[src/rtl/vga_timing_pkg.sv]
// Shared timing defaults, FSM state type and counter-width helper for the
// parametrised VGA timing generator.
package vga_timing_pkg;

    localparam int unsigned DEF_H_ACTIVE = 640;
    localparam int unsigned DEF_H_FP     = 16;
    localparam int unsigned DEF_H_SYNC   = 96;
    localparam int unsigned DEF_H_BP     = 48;
    localparam int unsigned DEF_V_ACTIVE = 480;
    localparam int unsigned DEF_V_FP     = 10;
    localparam int unsigned DEF_V_SYNC   = 2;
    localparam int unsigned DEF_V_BP     = 33;

    typedef enum logic {
        WAIT_FILL = 1'b0,
        RUN       = 1'b1
    } vga_state_e;

    // A total of 1 still needs a one-bit counter.
    function automatic int unsigned cnt_w(input int unsigned total);
        return (total > 1) ? $clog2(total) : 1;
    endfunction

endpackage

[src/rtl/vga_sync_counter.sv]
// Horizontal/vertical position counters with wrap detection and decode of
// the active area and the two sync windows.
module vga_sync_counter
    import vga_timing_pkg::*;
#(
    parameter int unsigned H_ACTIVE = DEF_H_ACTIVE,
    parameter int unsigned H_FP     = DEF_H_FP,
    parameter int unsigned H_SYNC   = DEF_H_SYNC,
    parameter int unsigned H_BP     = DEF_H_BP,
    parameter int unsigned V_ACTIVE = DEF_V_ACTIVE,
    parameter int unsigned V_FP     = DEF_V_FP,
    parameter int unsigned V_SYNC   = DEF_V_SYNC,
    parameter int unsigned V_BP     = DEF_V_BP
) (
    input  logic                                            clk,
    input  logic                                            rst_n,
    input  logic                                            run_i,
    output logic [cnt_w(H_ACTIVE+H_FP+H_SYNC+H_BP)-1:0]     h_cnt_o,
    output logic [cnt_w(V_ACTIVE+V_FP+V_SYNC+V_BP)-1:0]     v_cnt_o,
    output logic                                            active_o,
    output logic                                            h_win_o,
    output logic                                            v_win_o,
    output logic                                            frame_end_o
);

    localparam int unsigned H_TOTAL = H_ACTIVE + H_FP + H_SYNC + H_BP;
    localparam int unsigned V_TOTAL = V_ACTIVE + V_FP + V_SYNC + V_BP;
    localparam int unsigned H_W     = cnt_w(H_TOTAL);
    localparam int unsigned V_W     = cnt_w(V_TOTAL);

    logic [H_W-1:0] h_cnt_q, h_cnt_d;
    logic [V_W-1:0] v_cnt_q, v_cnt_d;
    logic           h_last, v_last;

    assign h_last = (32'(h_cnt_q) == H_TOTAL - 1);
    assign v_last = (32'(v_cnt_q) == V_TOTAL - 1);

    always_comb begin
        h_cnt_d = '0;
        v_cnt_d = '0;
        if (run_i) begin
            if (h_last) begin
                h_cnt_d = '0;
                v_cnt_d = v_last ? '0 : v_cnt_q + V_W'(1);
            end else begin
                h_cnt_d = h_cnt_q + H_W'(1);
                v_cnt_d = v_cnt_q;
            end
        end
    end

    always_ff @(posedge clk or negedge rst_n) begin
        if (!rst_n) begin
            h_cnt_q <= '0;
            v_cnt_q <= '0;
        end else begin
            h_cnt_q <= h_cnt_d;
            v_cnt_q <= v_cnt_d;
        end
    end

    assign h_cnt_o     = h_cnt_q;
    assign v_cnt_o     = v_cnt_q;
    assign active_o    = run_i && (32'(h_cnt_q) < H_ACTIVE) && (32'(v_cnt_q) < V_ACTIVE);
    // Windows are half-open: [ACTIVE+FP, ACTIVE+FP+SYNC).
    assign h_win_o     = run_i && (32'(h_cnt_q) >= H_ACTIVE + H_FP)
                               && (32'(h_cnt_q) <  H_ACTIVE + H_FP + H_SYNC);
    assign v_win_o     = run_i && (32'(v_cnt_q) >= V_ACTIVE + V_FP)
                               && (32'(v_cnt_q) <  V_ACTIVE + V_FP + V_SYNC);
    assign frame_end_o = run_i && h_last && v_last;

endmodule

[src/rtl/vga_timing_gen_param.sv]
// Parametrised VGA timing generator: pulls pixels from a show-ahead FIFO and
// drives registered colour, syncs, blanking, coordinates and frame markers.
module vga_timing_gen_param
    import vga_timing_pkg::*;
#(
    parameter int unsigned COLOR_W        = 8,
    parameter int unsigned H_ACTIVE       = DEF_H_ACTIVE,
    parameter int unsigned H_FP           = DEF_H_FP,
    parameter int unsigned H_SYNC         = DEF_H_SYNC,
    parameter int unsigned H_BP           = DEF_H_BP,
    parameter int unsigned V_ACTIVE       = DEF_V_ACTIVE,
    parameter int unsigned V_FP           = DEF_V_FP,
    parameter int unsigned V_SYNC         = DEF_V_SYNC,
    parameter int unsigned V_BP           = DEF_V_BP,
    parameter logic        HSYNC_POL      = 1'b0,
    parameter logic        VSYNC_POL      = 1'b0,
    parameter int unsigned UNDERFLOW_MODE = 0
) (
    input  logic                                            clk,
    input  logic                                            rst,
    input  logic                                            fifo_empty,
    input  logic [3*COLOR_W-1:0]                            fifo_data,
    output logic                                            fifo_rreq,
    input  logic                                            clr_underflow,
    output logic [COLOR_W-1:0]                              red,
    output logic [COLOR_W-1:0]                              green,
    output logic [COLOR_W-1:0]                              blue,
    output logic                                            hsync,
    output logic                                            vsync,
    output logic                                            sync_n,
    output logic                                            blank_n,
    output logic [cnt_w(H_ACTIVE+H_FP+H_SYNC+H_BP)-1:0]     pixel_x,
    output logic [cnt_w(V_ACTIVE+V_FP+V_SYNC+V_BP)-1:0]     pixel_y,
    output logic                                            frame_start,
    output logic                                            underflow,
    output logic [15:0]                                     frame_count
);

    localparam int unsigned PX_W = cnt_w(H_ACTIVE + H_FP + H_SYNC + H_BP);
    localparam int unsigned PY_W = cnt_w(V_ACTIVE + V_FP + V_SYNC + V_BP);
    localparam int unsigned RGB_W = 3 * COLOR_W;

    vga_state_e state_q, state_d;

    logic [PX_W-1:0]  h_cnt;
    logic [PY_W-1:0]  v_cnt;
    logic             run, active, h_win, v_win, frame_end;

    logic [RGB_W-1:0] rgb_q, rgb_d;
    logic [RGB_W-1:0] hold_q, hold_d;
    logic             hsync_q, hsync_d;
    logic             vsync_q, vsync_d;
    logic             sync_n_q, sync_n_d;
    logic             blank_n_q, blank_n_d;
    logic [PX_W-1:0]  pixel_x_q, pixel_x_d;
    logic [PY_W-1:0]  pixel_y_q, pixel_y_d;
    logic             frame_start_q, frame_start_d;
    logic             underflow_q, underflow_d;
    logic [15:0]      frame_count_q, frame_count_d;

    assign run = (state_q == RUN);

    vga_sync_counter #(
        .H_ACTIVE (H_ACTIVE),
        .H_FP     (H_FP),
        .H_SYNC   (H_SYNC),
        .H_BP     (H_BP),
        .V_ACTIVE (V_ACTIVE),
        .V_FP     (V_FP),
        .V_SYNC   (V_SYNC),
        .V_BP     (V_BP)
    ) u_cnt (
        .clk         (clk),
        .rst_n       (rst),
        .run_i       (run),
        .h_cnt_o     (h_cnt),
        .v_cnt_o     (v_cnt),
        .active_o    (active),
        .h_win_o     (h_win),
        .v_win_o     (v_win),
        .frame_end_o (frame_end)
    );

    always_comb begin
        state_d = state_q;
        if (state_q == WAIT_FILL && !fifo_empty) begin
            state_d = RUN;
        end
    end

    assign fifo_rreq = active && !fifo_empty;

    always_comb begin
        rgb_d         = '0;
        hold_d        = hold_q;
        underflow_d   = underflow_q;
        if (active && !fifo_empty) begin
            rgb_d  = fifo_data;
            hold_d = fifo_data;
        end else if (active) begin
            rgb_d = (UNDERFLOW_MODE != 0) ? hold_q : '0;
        end
        // A new underflow wins over a clear in the same cycle.
        if (active && fifo_empty) begin
            underflow_d = 1'b1;
        end else if (clr_underflow) begin
            underflow_d = 1'b0;
        end

        hsync_d       = h_win ? HSYNC_POL : ~HSYNC_POL;
        vsync_d       = v_win ? VSYNC_POL : ~VSYNC_POL;
        sync_n_d      = hsync_d ^ vsync_d;
        blank_n_d     = active;
        pixel_x_d     = h_cnt;
        pixel_y_d     = v_cnt;
        frame_start_d = run && (h_cnt == '0) && (v_cnt == '0);
        frame_count_d = frame_end ? frame_count_q + 16'd1 : frame_count_q;
    end

    always_ff @(posedge clk or negedge rst) begin
        if (!rst) begin
            state_q       <= WAIT_FILL;
            rgb_q         <= '0;
            hold_q        <= '0;
            hsync_q       <= ~HSYNC_POL;
            vsync_q       <= ~VSYNC_POL;
            sync_n_q      <= (~HSYNC_POL) ^ (~VSYNC_POL);
            blank_n_q     <= 1'b0;
            pixel_x_q     <= '0;
            pixel_y_q     <= '0;
            frame_start_q <= 1'b0;
            underflow_q   <= 1'b0;
            frame_count_q <= '0;
        end else begin
            state_q       <= state_d;
            rgb_q         <= rgb_d;
            hold_q        <= hold_d;
            hsync_q       <= hsync_d;
            vsync_q       <= vsync_d;
            sync_n_q      <= sync_n_d;
            blank_n_q     <= blank_n_d;
            pixel_x_q     <= pixel_x_d;
            pixel_y_q     <= pixel_y_d;
            frame_start_q <= frame_start_d;
            underflow_q   <= underflow_d;
            frame_count_q <= frame_count_d;
        end
    end

    assign red         = rgb_q[RGB_W-1 -: COLOR_W];
    assign green       = rgb_q[2*COLOR_W-1 -: COLOR_W];
    assign blue        = rgb_q[COLOR_W-1:0];
    assign hsync       = hsync_q;
    assign vsync       = vsync_q;
    assign sync_n      = sync_n_q;
    assign blank_n     = blank_n_q;
    assign pixel_x     = pixel_x_q;
    assign pixel_y     = pixel_y_q;
    assign frame_start = frame_start_q;
    assign underflow   = underflow_q;
    assign frame_count = frame_count_q;

endmodule
[config.mk]
export PLATFORM = ihp-sg13g2
export DESIGN_NAME = vga_timing_gen_param
export DESIGN_NICKNAME = d
export VERILOG_FILES = /design/src/rtl/vga_timing_pkg.sv /design/src/rtl/vga_sync_counter.sv /design/src/rtl/vga_timing_gen_param.sv
export SDC_FILE = /design/constraint.sdc
export NUM_CORES = 1
export LEC_CHECK = 0
export ABC_AREA = 1
export BUFFER_PORTS_ARGS = -buffer_cell sg13g2_buf_2
export CAP_MARGIN = 10
export CORE_MARGIN = 20
export CORE_UTILIZATION = 50
export CTS_BUF_LIST = sg13g2_buf_4 sg13g2_buf_8
export DETAILED_ROUTE_END_ITERATION = 6
export GPL_ROUTABILITY_DRIVEN = 0
export MAX_ROUTING_LAYER = Metal4
export PLACE_DENSITY = 0.86
export SLEW_MARGIN = 20
export SYNTH_ARGS = -nofsm -noshare
export SYNTH_HDL_FRONTEND = slang
export SYNTH_SLANG_ARGS = --single-unit
[constraint.sdc]
create_clock -name clk -period 4 [get_ports clk]
set_clock_uncertainty 0.05 [all_clocks]
set_input_delay 0.6 -clock clk [delete_from_list [all_inputs] [get_ports clk]]
set_output_delay 0.6 -clock clk [all_outputs]
set_load 0.02 [all_outputs]
[ihp-sg13g2_excerpts/config.mk]
# Excerpt of ihp-sg13g2/config.mk
# A value set with ?= is a default, which the design's own settings replace.
export DONT_USE_CELLS += \
sg13g2_lgcp_1 \
sg13g2_sighold \
sg13g2_slgcp_1 \
sg13g2_dfrbp_2
export MIN_ROUTING_LAYER    ?= Metal2
export MAX_ROUTING_LAYER    ?= Metal5
[ihp-sg13g2_excerpts/tech.lef]
# Excerpt of ihp-sg13g2/lef/sg13g2_tech.lef
LAYER Metal2
  TYPE ROUTING ;
  DIRECTION VERTICAL ;
  PITCH 0.48 ;
  WIDTH 0.20 ;
END Metal2
LAYER Metal3
  TYPE ROUTING ;
  DIRECTION HORIZONTAL ;
  PITCH 0.42 ;
  WIDTH 0.20 ;
END Metal3
LAYER Metal4
  TYPE ROUTING ;
  DIRECTION VERTICAL ;
  PITCH 0.48 ;
  WIDTH 0.20 ;
END Metal4
LAYER Metal5
  TYPE ROUTING ;
  DIRECTION HORIZONTAL ;
  PITCH 0.42 ;
  WIDTH 0.20 ;
END Metal5
# Excerpt of ihp-sg13g2/lef/sg13g2_stdcell.lef
SITE CoreSite
  CLASS CORE ;
  SIZE 0.48 BY 3.78 ;
END CoreSite
[ihp-sg13g2_excerpts/setRC.tcl]
# Excerpt of ihp-sg13g2/setRC.tcl
# kohm/um and pF/um, for estimates until the routed wires are extracted.
set_layer_rc -layer Metal2 -resistance 2.53519E-03 -capacitance 1.69121E-04
set_layer_rc -layer Metal3 -resistance 1.54329E-03 -capacitance 1.82832E-04
set_layer_rc -layer Metal4 -resistance 6.31424E-04 -capacitance 1.66454E-04
set_layer_rc -layer Metal5 -resistance 6.84051E-04 -capacitance 8.57431E-05
set_wire_rc -signal -resistance 2.07259E-03 -capacitance 1.73072E-04
set_wire_rc -clock -resistance 2.48603E-03 -capacitance 1.44812E-04
[ihp-sg13g2_excerpts/cells.lib]
/* An excerpt, not the whole library; the values are those that the flow read. It holds, for a
   selection of cell families, the type with the most instances after synthesis (run 1). Some cells
   of the worst setup path after synthesis (run 1) are included. Some of that path's arcs have their
   delay table, in full. Other cells, attributes and tables are omitted. */
/* ihp-sg13g2/lib/sg13g2_stdcell_typ_1p20V_25C.lib */
library (sg13g2_stdcell_typ_1p20V_25C) {
  delay_model : table_lookup;
  capacitive_load_unit (1,pf);
  leakage_power_unit : "1pW";
  time_unit : "1ns";
  voltage_unit : "1V";
  input_threshold_pct_fall : 50;
  input_threshold_pct_rise : 50;
  nom_temperature : 25;
  nom_voltage : 1.2;
  output_threshold_pct_fall : 50;
  output_threshold_pct_rise : 50;
  slew_lower_threshold_pct_fall : 20;
  slew_lower_threshold_pct_rise : 20;
  slew_upper_threshold_pct_fall : 80;
  slew_upper_threshold_pct_rise : 80;
  operating_conditions (sg13g2_stdcell_typ_1p20V_25C) {
    process : 1;
    temperature : 25;
    voltage : 1.2;
  }
  lu_table_template (TIMING_DELAY_7x7ds1) {
    variable_1 : input_net_transition;
    variable_2 : total_output_net_capacitance;
  }
  cell (sg13g2_dfrbpq_1) {
    area : 48.9888;
    cell_leakage_power : 510.516;
    pin (Q) {
      direction : "output";
      function : "IQ";
      max_capacitance : 0.3;
    }
    pin (CLK) {
      direction : "input";
      capacitance : 0.00276968;
    }
    pin (D) {
      direction : "input";
      capacitance : 0.00141962;
    }
    pin (RESET_B) {
      direction : "input";
      capacitance : 0.00508666;
    }
    ff (IQ,IQN) {
      clear : "RESET_B'";
      clocked_on : "CLK";
      next_state : "D";
    }
  }
  cell (sg13g2_inv_1) {
    area : 5.4432;
    cell_leakage_power : 63.0032;
    pin (Y) {
      direction : "output";
      function : "!(A)";
      max_capacitance : 0.3;
    }
    pin (A) {
      direction : "input";
      capacitance : 0.00286745;
    }
  }
  cell (sg13g2_nand2_1) {
    area : 7.2576;
    cell_leakage_power : 81.2456;
    pin (Y) {
      direction : "output";
      function : "!(A*B)";
      max_capacitance : 0.3;
    }
    pin (A) {
      direction : "input";
      capacitance : 0.00288593;
    }
    pin (B) {
      direction : "input";
      capacitance : 0.00297812;
    }
  }
  cell (sg13g2_nor2_1) {
    area : 7.2576;
    cell_leakage_power : 82.9235;
    pin (Y) {
      direction : "output";
      function : "!(A+B)";
      max_capacitance : 0.3;
    }
    pin (A) {
      direction : "input";
      capacitance : 0.00304068;
    }
    pin (B) {
      direction : "input";
      capacitance : 0.00291906;
    }
  }
  cell (sg13g2_nor3_1) {
    area : 9.072;
    pin (Y) {
      direction : "output";
      function : "!(A+B+C)";
      max_capacitance : 0.3;
      timing () {
        related_pin : "A";
        timing_sense : negative_unate;
        timing_type : combinational;
        cell_rise (TIMING_DELAY_7x7ds1) {
          index_1 ("0.0186, 0.0966, 0.174, 0.3294, 0.6408, 1.263, 2.5074");
          index_2 ("0.001, 0.0234, 0.039, 0.0648, 0.108, 0.18, 0.3");
          values ( \
            "0.0767666, 0.275602, 0.412142, 0.637529, 1.01487, 1.64369, 2.69153", \
            "0.10234, 0.302984, 0.439952, 0.666129, 1.04405, 1.67329, 2.72087", \
            "0.117871, 0.324683, 0.461865, 0.68812, 1.06613, 1.6956, 2.74491", \
            "0.138629, 0.36402, 0.503558, 0.730314, 1.10864, 1.73853, 2.78774", \
            "0.162883, 0.429912, 0.579687, 0.813857, 1.19485, 1.82446, 2.87327", \
            "0.189889, 0.530382, 0.701577, 0.958264, 1.3575, 1.99605, 3.04455", \
            "0.23146, 0.67351, 0.885641, 1.18532, 1.63072, 2.31122, 3.38852" \
          );
        }
      }
    }
    pin (A) {
      direction : "input";
      capacitance : 0.00301098;
    }
    pin (B) {
      direction : "input";
      capacitance : 0.00302226;
    }
    pin (C) {
      direction : "input";
      capacitance : 0.00289876;
    }
  }
}
# == Use of the excerpt's cells after synthesis (run 1) ==
# synth_cell_usage
cell_type,count,area_um2
dfrbpq_1,87,4262.0
inv_1,36,196.0
nor2_1,30,217.7
nand2_1,21,152.4
nor3_1,20,181.4
other types (16),88,950.7
total,282,5960.3

# == Worst setup path after synthesis (run 1), arc by arc ==
# Ideal clock, no wire load.
# synth_path_start
kind,input -> output
port_arrival_ns,0.6000
# synth_path_arcs
cell_type,pins,edges,in_slew_ns,fanout,output_load_pF,arc_delay_ns,out_arrival_ns
nor3_1,A->Y,fall->rise,0.0000,2,0.0229,0.2648,0.8648
# synth_capture
arrival_time_ns,0.8648
t_required_ns,3.3500
slack_ns,2.4852

==> results of run 1 <==
==> stage by stage <==
step	setup slack, ns	std cells
2_1_floorplan	2.485	282
5_1_grt	2.023	417
3_3_place_gp	2.294	391
4_1_cts	2.122	417
6_report	2.155	417
3_5_place_dp	2.237	391
==> where the power goes <==
| group | switching, mW | total [mW] | internal [mW] |
|---|---|---|---|
| Combinational | 0.0279 | 0.0489 | 0.0210 |
| Sequential | 0.00210 | 1.18 | 1.18 |
| Clock | 0.207 | 0.514 | 0.307 |
==> sequential cells by signal, indices dropped and copies added, names as in the netlist <==
name           cells
pixel_y           10
blank_n            1
u_cnt.v_cnt_o     10
sync_n             1
frame_start        1
underflow          1
frame_count       16
rgb_q             24
u_cnt.h_cnt_o     10
vsync              1
hsync              1
pixel_x           10
run                1
==> path summary, 6_finish.rpt <==
| kind | to | slack, ns | cells past startpoint |
|---|---|---|---|
| min reg2reg | pixel_x[3] | 0.17 | 0 |
| max in group asynchronous | frame_count[15] | 2.58 | 5 |
| max | fifo_rreq | 2.15 | 4 |
| min in group asynchronous | pixel_x[6] | 0.41 | 1 |
| min | pixel_x[3] | 0.17 | 0 |
| max reg2reg | frame_count[15] | 2.27 | 8 |
==> worst register-to-register path, stage by stage, from the launching register on <==
cell and delay, ns:
dfrbpq_1 0.22, nand3_1 0.16, nor3_2 0.18, nand3_1 0.20, nor2b_2 0.19, nand3_1 0.21
nor3_2 0.17, nand3_1 0.12, xnor2_1 0.11
==> cell families after synthesis <==
kind of cell,count (synthesis),synth area share [%]
buffers and inverters,39,3.653
DFF,87,71.51
and+or+nand+nor,125,18.26
xor gates and xnor gates,18,4.384
AOI/OAI and AO/OA,13,2.192
==> area by class of cell <==
cell class	count	area [um2]
Inverter	36	196.0
Multi-Input combinational cell	156	1481
Timing Repair Buffer	112	983.4
Sequential cell	87	4262
Clock inverter	9	48.99
Clock buffer	17	391.9
Fill cell	556	4169
==> routing by layer <==
layer   up-vias  wire (um)
Metal5        -          0
Metal2      992       6016
Metal1     1238          -
Metal4        0        171
Metal3       40       4072
==> cell usage in the layout, fill, tap and decap left out, drive strengths merged <==
cell type,n
xor2,4
nor3,23
a21oi,5
nor2b,28
inv,45
a21o,2
a221oi,1
nand4,6
nand2b,1
nor4,4
dfrbpq,87
nand3b,1
nor2,30
o21ai,5
xnor2,14
buf,129
and2,2
nand2,21
nand3,9
==> flow_summary_export.csv, run 1 <==
group,metric,value,unit
finish,antenna_cells,0,
synthesis,synth.distinct_cells,21,
worst_setup_path,cpPeakStageDelay,0.34,ns
clock_tree,cts_setup_buffers,0,
synthesis,ys_top_cells_by_area,"dfrbpq_1 (72%), nor2b_1 (4.1%), nor2_1 (3.7%), xnor2_1 (3.4%), inv_1 (3.3%)",
worst_setup_path,cp.arrival,1.20,ns
clock_tree,holdBufCountCts,0,
global_route,use_metal2,17.44,%
synthesis,synth_top_cells_by_count,"dfrbpq_1 (87), inv_1 (36), nor2_1 (30)",
sta,finalSetupViolCount,0,
clock_tree,cts_htree_levels,4,
synthesis,synth-main-ff-cell,"dfrbpq_1",
synthesis,yosys.area.top_type,"dfrbpq_1",
finish,fin_area,0.007363,mm2
sta,drv_fanout,1,
finish,syn_to_final_growth,23.53,%
global_route,grt_antenna_before_repair,0,
floorplan,coreArea,0.01153,mm2
sta,min_period_over_period,46.13,%
synthesis,postSynthAreaPerCell,21.14,um2
global_route,first_global_vias,2308,
global_route,track_usage,8.975,%
finish,finalNetCount,438,
global_route,gr-usage-metal4,0,%
placed_design,io_buffer_count,94,
worst_setup_path,path_buf_inv,2,
worst_setup_path,end_kind,"output pin",
drt,avgViaCountPerCell,5.444,
floorplan,io-pin-count,95,
worst_setup_path,crit_family,"simple AND/OR/NAND/NOR gates",
worst_setup_path,worstPathMaxFanout,5,
drt,num_vias,2270,
floorplan,die_h,149.2,um
run,maxCapViolations,0,
drt,drt-pass1-iter-count,4,
clock_tree,cts_tree,"built",
sta,finalSetupTns,0,ns
worst_setup_path,critPathRequiredTime,3.35,ns
floorplan,nWellTaps,0,
placed_design,place_area,0.006922,mm2
pwr,power_leakage,307.8,nW
global_route,gr-total-overflow,0,
global_route,grt_max_degree,17,
drt,wl_per_cell,24.60,um
finish,post-route-util,63.85,%
synthesis,synth.most_common_cell,"dfrbpq_1",
clock_tree,path_clk_slew,0.03,ns
run_status,status,"finished with violations",
sta,hold_viol,0,
clock_tree,cts_sinks,87,
drt,wirelength,10260,um
drt,ant_nets,0,
synthesis,ys_seq_elements,87,
global_route,top_usage_layer,"Metal2",
drt,drt_iter0_drc,89,
worst_hold_path,worstHoldStart,"u_cnt.h_cnt_o[3]",
pwr,power,1.743,mW
synthesis,syn_area,0.005960,mm2
sta,finalMaxSlewViolations,0,
pwr,vdd_drop_max,2.758,mV
synthesis,postSynthNetCount,310,
worst_hold_path,hp-class,"reg -> reg",
drt,drc,0,
floorplan,dieArea,0.02225,mm2
sta,fin_crit,1.845,ns
worst_setup_path,r2r_start,"u_cnt.h_cnt_o[2]",
worst_setup_path,startpoint_type,"flop",
synthesis,ys_seq_area_share,71.51,%
sta,max_freq,541.9,MHz
placed_design,dp_hpwl,8194,um
worst_setup_path,crit_path_start,"u_cnt.v_cnt_o[5]",
global_route,use_metal3,9.360,%
clock_tree,clk_path_buf_depth,2,
sta,holdWs,0.1731,ns
clock_tree,cts_inserted_buffers,17,
pwr,p_per_area,236.7,mW/mm2
clock_tree,insertion_delay,0.33,ns
worst_setup_path,path_class,"reg -> out",
worst_setup_path,slowest_stage,"nor4_1",
sta,max-slew-margin-rel,85.45,%
clock_tree,cts_root_buffer,"buf_4",
sta,rsz0062_at_grt,"no",
synthesis,ys_warn_count,1,
run_status,violations,"fanout limit",
floorplan,die_width,149.2,um
synthesis,synth_largest_type_area_fraction,71.51,%
clock_tree,post_cts_resized,0,
floorplan,initial_utilization,51.68,%
synthesis,synthCells,282,
global_route,grt_pass1_wl,15670,um
sta,tightest_slew,0.3647,ns
finish,final_layout_size_suffix_gt1_share,27.58,%
worst_setup_path,crit_chain,"inv_1 -> nor4_1 -> nor3_1 -> buf_2",
floorplan,std_cell_rows,28,
No activity file was read; power rests on OpenSTA's default activity.
==> run 2: changes to the inputs <==
--- a/config.mk
+++ b/config.mk
@@ -9,7 +9,7 @@
 export BUFFER_PORTS_ARGS = -buffer_cell sg13g2_buf_2
 export CAP_MARGIN = 10
 export CORE_MARGIN = 20
-export CORE_UTILIZATION = 50
+export CORE_UTILIZATION = 48
 export CTS_BUF_LIST = sg13g2_buf_4 sg13g2_buf_8
 export DETAILED_ROUTE_END_ITERATION = 6
 export GPL_ROUTABILITY_DRIVEN = 0
==> constraint.sdc (replaced) <==
create_clock -name clk -period 1.6 [get_ports clk]
set_clock_uncertainty 0.05 [all_clocks]
set_input_delay 0.24 -clock clk [delete_from_list [all_inputs] [get_ports clk]]
set_output_delay 0.24 -clock clk [all_outputs]
set_load 0.02 [all_outputs]
==> run 2 against run 1 <==
Effect of this change:
- the run still ends with fanout limit unresolved
- clock power grew to 2.5 times the previous value
- clock-buffer cell count is the same
- via count grew 9.1%
- utilization rose by 3.1 points
- die area rose by 3.0%
- flip-flop and latch count stayed put
- non-clock buffer count is 34 higher
- global-route usage increased by 0.39 points
- final area is 6.7% higher
- first-iteration DRC count increased by 25%
==> flow_summary_export.csv, run 2 (synthesis gave the netlist of run 1 again) <==
group,metric,value,unit
worst_setup_path,critPathMostFrequentCell,"nand3_1",
run_status,status,"finished with violations",
global_route,use_metal3,9.374,%
worst_setup_path,cpPeakStageDelay,0.22,ns
drt,ant_nets,0,
drt,drt_iter0_drc,111,
global_route,top_usage_layer,"Metal2",
global_route,gr-usage-metal4,0,%
drt,num_vias,2476,
pwr,p_sw,0.6088,mW
clock_tree,path_clk_slew,0.03,ns
pwr,vdd_drop_max,4.780,mV
finish,antenna_cells,0,
finish,layout_common_cells,"buf_2 (96), dfrbpq_1 (87), inv_1 (45)",
floorplan,coreArea,0.01174,mm2
placed_design,io_buffer_count,94,
worst_setup_path,slowest_stage,"dfrbpq_1",
drt,wl_per_cell,25.51,um
sta,finalSetupViolCount,0,
finish,nFillCells,531,
finish,top_register,"rgb_q",
pwr,p_sw_share,13.81,%
sta,fin_crit,1.555,ns
finish,final_common_cell,"buf_2",
pwr,intPower,3.798,mW
placed_design,place_area,0.006969,mm2
global_route,gr-total-overflow,0,
drt,wirelength,11500,um
floorplan,initial_utilization,50.79,%
run,maxCapViolations,0,
clock_tree,cts_sinks,87,
sta,min_period_over_period,97.19,%
clock_tree,cts_htree_levels,4,
global_route,track_usage,9.369,%
drt,avgViaCountPerCell,5.490,
run_status,violations,"fanout limit",
sta,drv_fanout,1,
worst_hold_path,hp-class,"in -> reg",
global_route,use_metal2,18.73,%
global_route,grt_pass1_wl,17060,um
worst_setup_path,critPathRequiredTime,1.76,ns
clock_tree,cts_root_buffer,"buf_4",
floorplan,die_width,151.4,um
global_route,grt_max_degree,17,
pwr,power_leakage,302.5,nW
worst_setup_path,cp.arrival,1.71,ns
sta,rsz0062_at_grt,"yes",
floorplan,die_h,151.4,um
sta,max-slew-margin-rel,89.88,%
floorplan,io-pin-count,95,
clock_tree,cts_tree,"built",
global_route,grt_antenna_before_repair,0,
pwr,p_seq_share,66.9,%
sta,max_freq,643.1,MHz
worst_setup_path,worstPathMaxFanout,5,
drt,drt-pass1-iter-count,4,
floorplan,dieArea,0.02293,mm2
clock_tree,insertion_delay,0.33,ns
worst_setup_path,path_class,"reg -> reg",
clock_tree,cts_inserted_buffers,17,
pwr,p_comb_share,3.7,%
finish,syn_to_final_growth,31.75,%
worst_setup_path,end_kind,"flop",
finish,final_layout_size_suffix_gt1_share,26.83,%
drt,drc,0,
pwr,p_per_area,561.2,mW/mm2
worst_setup_path,crit_chain,"nand3_1 -> nor3_2 -> nand3_1 -> buf_4 -> nor2b_2 -> nand3_1 -> nor3_2 -> nand3_1 -> xnor2_1",
floorplan,std_cell_rows,28,
pwr,clockPowerShare,29.4,%
finish,fin_area,0.007853,mm2
placed_design,dp_hpwl,8604,um
finish,largest_reg_flops,24,
sta,finalSetupTns,0,ns
global_route,first_global_vias,2456,
sta,finalMaxSlewViolations,0,
sta,tightest_slew,0.2537,ns
sta,hold_viol,0,
worst_setup_path,startpoint_type,"flop",
clock_tree,clk_path_buf_depth,2,
finish,finalNetCount,472,
floorplan,nWellTaps,0,
[run 2: timing repair]
item	in CTS	in global routing
hold buffers	11	13
endpoints found under the setup margin	0	10
resized for setup	0	3
endpoints found under the hold margin	11	13
setup buffers	0	4
[run 2: worst paths after layout]
path | endpoint | from | slack [ns] | cells after the start
setup reg to reg | frame_count[14] | u_cnt.h_cnt_o[0] | 0.04 | 9
min in group asynchronous | u_cnt.h_cnt_o[3] | rst | 0.07 | 1
max in group asynchronous | frame_count[7] | rst | 0.93 | 3
hold / removal | rgb_q[6] | fifo_data[6] | 0.03 | 2
hold reg to reg | pixel_x[7] | u_cnt.h_cnt_o[7] | 0.18 | 0
setup / recovery | frame_count[14] | u_cnt.h_cnt_o[0] | 0.04 | 9
[run 2: final cells by class]
type                       instances  area (um2)  area share (%)
sequential                        87        4262           54.27
clock inverter                     9       48.99          0.6238
inverter                          36       196.0           2.495
multi-input combinational        156        1495           19.04
timing repair buffer             146        1459           18.58
clock buffer                      17       391.9           4.991
[run 2: metrics by stage]
step | total power [mW] | worst slack (ns) | util, % | std cells | hold slack (ns)
global route | 4.521 | -0.07040 | 66.91 | 451 | 0.006797
floorplan | 3.019 | 0.1734 | - | 282 | 0.1526
global placement | 3.101 | 0.1698 | 59.38 | 397 | 0.1662
finish | 4.407 | 0.04492 | 66.91 | 451 | 0.02974
CTS | 4.413 | 0.003184 | 64.67 | 434 | 0.0005284
detailed placement | 3.105 | 0.01905 | 59.38 | 397 | 0.1685
[run 2: power by group through the flow]
stage	Sequential (mW)	Clock, mW	Combinational (mW)
final	2.95	1.30	0.163
after global routing	2.95	1.40	0.176
after global placement	2.98	0	0.125
after floorplan	3.00	0	0.0211
after detailed placement	2.98	0	0.128
after CTS	2.95	1.32	0.145
[run 2: layer usage]
layer | routed length, um | share of wire, % | up-vias
Metal1 | - | - | 1311
Metal2 | 6923 | 60 | 1125
Metal3 | 4375 | 38 | 40
Metal4 | 205 | 1.8 | 0
Metal5 | 0 | 0 | -
[run 2: critical path: cells and delay by family, from the launching register on]
| family | cells | cell delay [ns] |
|---|---|---|
| xor+xnor | 1 | 0.12 |
| buf+inv | 1 | 0.10 |
| flops | 1 | 0.22 |
| simple gates | 7 | 0.92 |
==> run 3: changes to the inputs <==
--- a/config.mk
+++ b/config.mk
@@ -9,12 +9,12 @@
 export BUFFER_PORTS_ARGS = -buffer_cell sg13g2_buf_2
 export CAP_MARGIN = 10
 export CORE_MARGIN = 20
-export CORE_UTILIZATION = 48
+export CORE_UTILIZATION = 29
 export CTS_BUF_LIST = sg13g2_buf_4 sg13g2_buf_8
 export DETAILED_ROUTE_END_ITERATION = 6
 export GPL_ROUTABILITY_DRIVEN = 0
 export MAX_ROUTING_LAYER = Metal4
-export PLACE_DENSITY = 0.86
+export PLACE_DENSITY = 0.59
 export SLEW_MARGIN = 20
 export SYNTH_ARGS = -nofsm -noshare
 export SYNTH_HDL_FRONTEND = slang
==> constraint.sdc (replaced) <==
create_clock -name clk -period 1.3 [get_ports clk]
set_clock_uncertainty 0.05 [all_clocks]
set_input_delay 0.195 -clock clk [delete_from_list [all_inputs] [get_ports clk]]
set_output_delay 0.195 -clock clk [all_outputs]
set_load 0.02 [all_outputs]
==> run 3 against run 2 <==
Effect of this change:
- the run ends with fanout limit, setup timing unresolved
- final cell count is 12% higher
- critical path depth stayed put
- utilization is 26 points lower
- critical endpoint is now frame_count[15]
- highest routed layer unchanged
- combinational power hardly changed
- critical path type unchanged
==> flow_summary_export.csv, run 3 (synthesis gave the netlist of run 1 again) <==
group,metric,value,unit
run_status,status,"finished with violations",
run_status,violations,"fanout limit, setup timing",
worst_setup_path,reg2reg_depth,9,
sta,drv_fanout,1,
floorplan,coreArea,0.02001,mm2
sta,rsz0062_at_grt,"yes",
sta,tightest_slew,0.2534,ns
sta,finalSetupTns,-0.09598,ns
finish,final_layout_size_suffix_gt1_share,32.34,%
pwr,vdd_drop_max,13.82,mV
global_route,track_usage,6.929,%
finish,syn_to_final_growth,37.96,%
finish,top_register,"rgb_q",
global_route,grt_pass1_wl,18760,um
finish,finalNetCount,519,
sta,finalSetupViolCount,3,
global_route,grt_max_degree,17,
sta,min_period_over_period,103.5,%
sta,finalMaxSlewViolations,0,
finish,layout_common_cells,"buf_2 (106), dfrbpq_1 (83), buf_1 (82)",
clock_tree,cts_tree,"built",
worst_setup_path,worstPathMaxFanout,4,
finish,final_common_cell,"buf_2",
finish,antenna_cells,0,
worst_setup_path,path_class,"reg -> reg",
worst_setup_path,r2r_start,"u_cnt.h_cnt_o[6]",
worst_setup_path,cpPeakStageDelay,0.18,ns
drt,drt-pass1-iter-count,4,
sta,max_freq,743.0,MHz
worst_setup_path,timing.rr.end,"frame_count[15]",
floorplan,initial_utilization,29.79,%
worst_setup_path,end_kind,"flop",
clock_tree,cts_inserted_buffers,17,
clock_tree,cts_sinks,87,
drt,drt_iter0_drc,78,
global_route,grt_antenna_before_repair,0,
floorplan,nWellTaps,0,
pwr,p_sw,0.8018,mW
sta,timing.final.ws_setup,-0.04596,ns
floorplan,die_width,183.4,um
pwr,p_comb_share,3.0,%
drt,drc,0,
placed_design,dp_hpwl,9248,um
clock_tree,path_clk_slew,0.03,ns
clock_tree,cts_htree_levels,4,
floorplan,die_h,183.4,um
sta,max-slew-margin-rel,89.89,%
worst_setup_path,critPathRequiredTime,1.35,ns
drt,ant_nets,0,
pwr,clockPowerShare,30.8,%
run,maxCapViolations,0,
worst_hold_path,holdPathStages,2,
pwr,intPower,4.688,mW
global_route,gr-total-overflow,0,
drt,num_vias,2540,
pwr,p_seq_share,66.2,%
finish,fin_area,0.008223,mm2
worst_setup_path,ff2ff_setup_slack,-0.05,ns
drt,wl_per_cell,24.37,um
finish,largest_reg_flops,24,
drt,avgViaCountPerCell,5.040,
floorplan,dieArea,0.03362,mm2
pwr,power_leakage,780.6,nW
pwr,power,5.491,mW
worst_setup_path,crit_chain,"inv_2 -> nand2_2 -> nor3_2 -> nand3_1 -> nor2b_2 -> nand3_1 -> nor3_2 -> nand3_1 -> xnor2_1",
floorplan,io-pin-count,95,
worst_setup_path,slowest_stage,"dfrbpq_1",
pwr,p_sw_share,14.60,%
worst_hold_path,worstHoldStart,"clr_underflow",
placed_design,io_buffer_count,94,
clock_tree,clk_path_buf_depth,2,
worst_setup_path,cp.arrival,1.40,ns
worst_setup_path,startpoint_type,"flop",
global_route,first_global_vias,2799,
clock_tree,insertion_delay,0.23,ns
worst_setup_path,critPathMostFrequentCell,"nand3_1",
worst_hold_path,hp-class,"in -> reg",
worst_hold_path,hold_path_end,"underflow",
sta,fin_crit,1.346,ns
placed_design,place_ws,-0.06041,ns
pwr,p_per_area,667.7,mW/mm2
placed_design,place_area,0.007368,mm2
sta,hold_viol,0,
floorplan,std_cell_rows,37,
clock_tree,cts_root_buffer,"buf_8",
drt,wirelength,12280,um
run 3: layout make-up:
cell class                      count  area [um2]
Sequential cell                    87        4269
Timing Repair Buffer              193        1666
Multi-Input combinational cell    156        1589
Clock buffer                       17       401.0
Clock inverter                     15       81.65
Fill cell                        1245       11780
Inverter                           36       215.9
run 3: worst max-delay path by stage:
stage,start,to,slack [ns],depth (start not counted)
after floorplan,u_cnt.h_cnt_o[2],frame_count[15],-0.12,8
after global placement,u_cnt.v_cnt_o[2],frame_count[15],0.006,9
after detailed placement,u_cnt.h_cnt_o[7],frame_count[15],-0.06,9
after CTS,u_cnt.v_cnt_o[9],fifo_rreq,-0.03,6
after global routing,u_cnt.h_cnt_o[0],frame_count[15],-0.18,8
final,u_cnt.h_cnt_o[6],frame_count[15],-0.05,9
run 3: repair_timing:
item / CTS / global route
gates resized for setup: 12 / 31
endpoints found under the setup margin: 7 / 28
hold buffers: 0 / 0
setup buffers: 19 / 12
pin swaps: 6 / 22
run 3: worst max-delay path: cells and delay by family, from the launching register on:
kind	cells	cell delay, ns
AND/OR/NAND/NOR	7	0.83
flip-flops	1	0.18
XOR/XNOR	1	0.11
buffers and inverters	1	0.04
run 3: power by group through the flow:
stage	registers, mW	clock network, mW	logic, mW
after floorplan	3.69	0	0.0259
after global placement	3.67	0	0.162
after detailed placement	3.67	0	0.165
after CTS	3.63	1.74	0.166
after global routing	3.63	1.85	0.183
final	3.63	1.69	0.165
run 3: metal layers:
layer	track usage (%)	share of wire [%]	up-vias	wire, um
Metal3	7.874	43	19	5267
Metal2	12.63	56	1116	6922
Metal4	0	0.74	0	91
Metal1	-	-	1405	-
Metal5	-	0	-	0
run 3: through the flow:
stage          instances  util, %  hold WS (ns)
2_1_floorplan        282        -        0.1526
3_3_place_gp         449    36.83        0.1751
3_5_place_dp         449    36.83        0.1768
4_1_cts              500    40.21       0.04041
5_1_grt              504    41.10       0.01722
6_report             504    41.10       0.05525
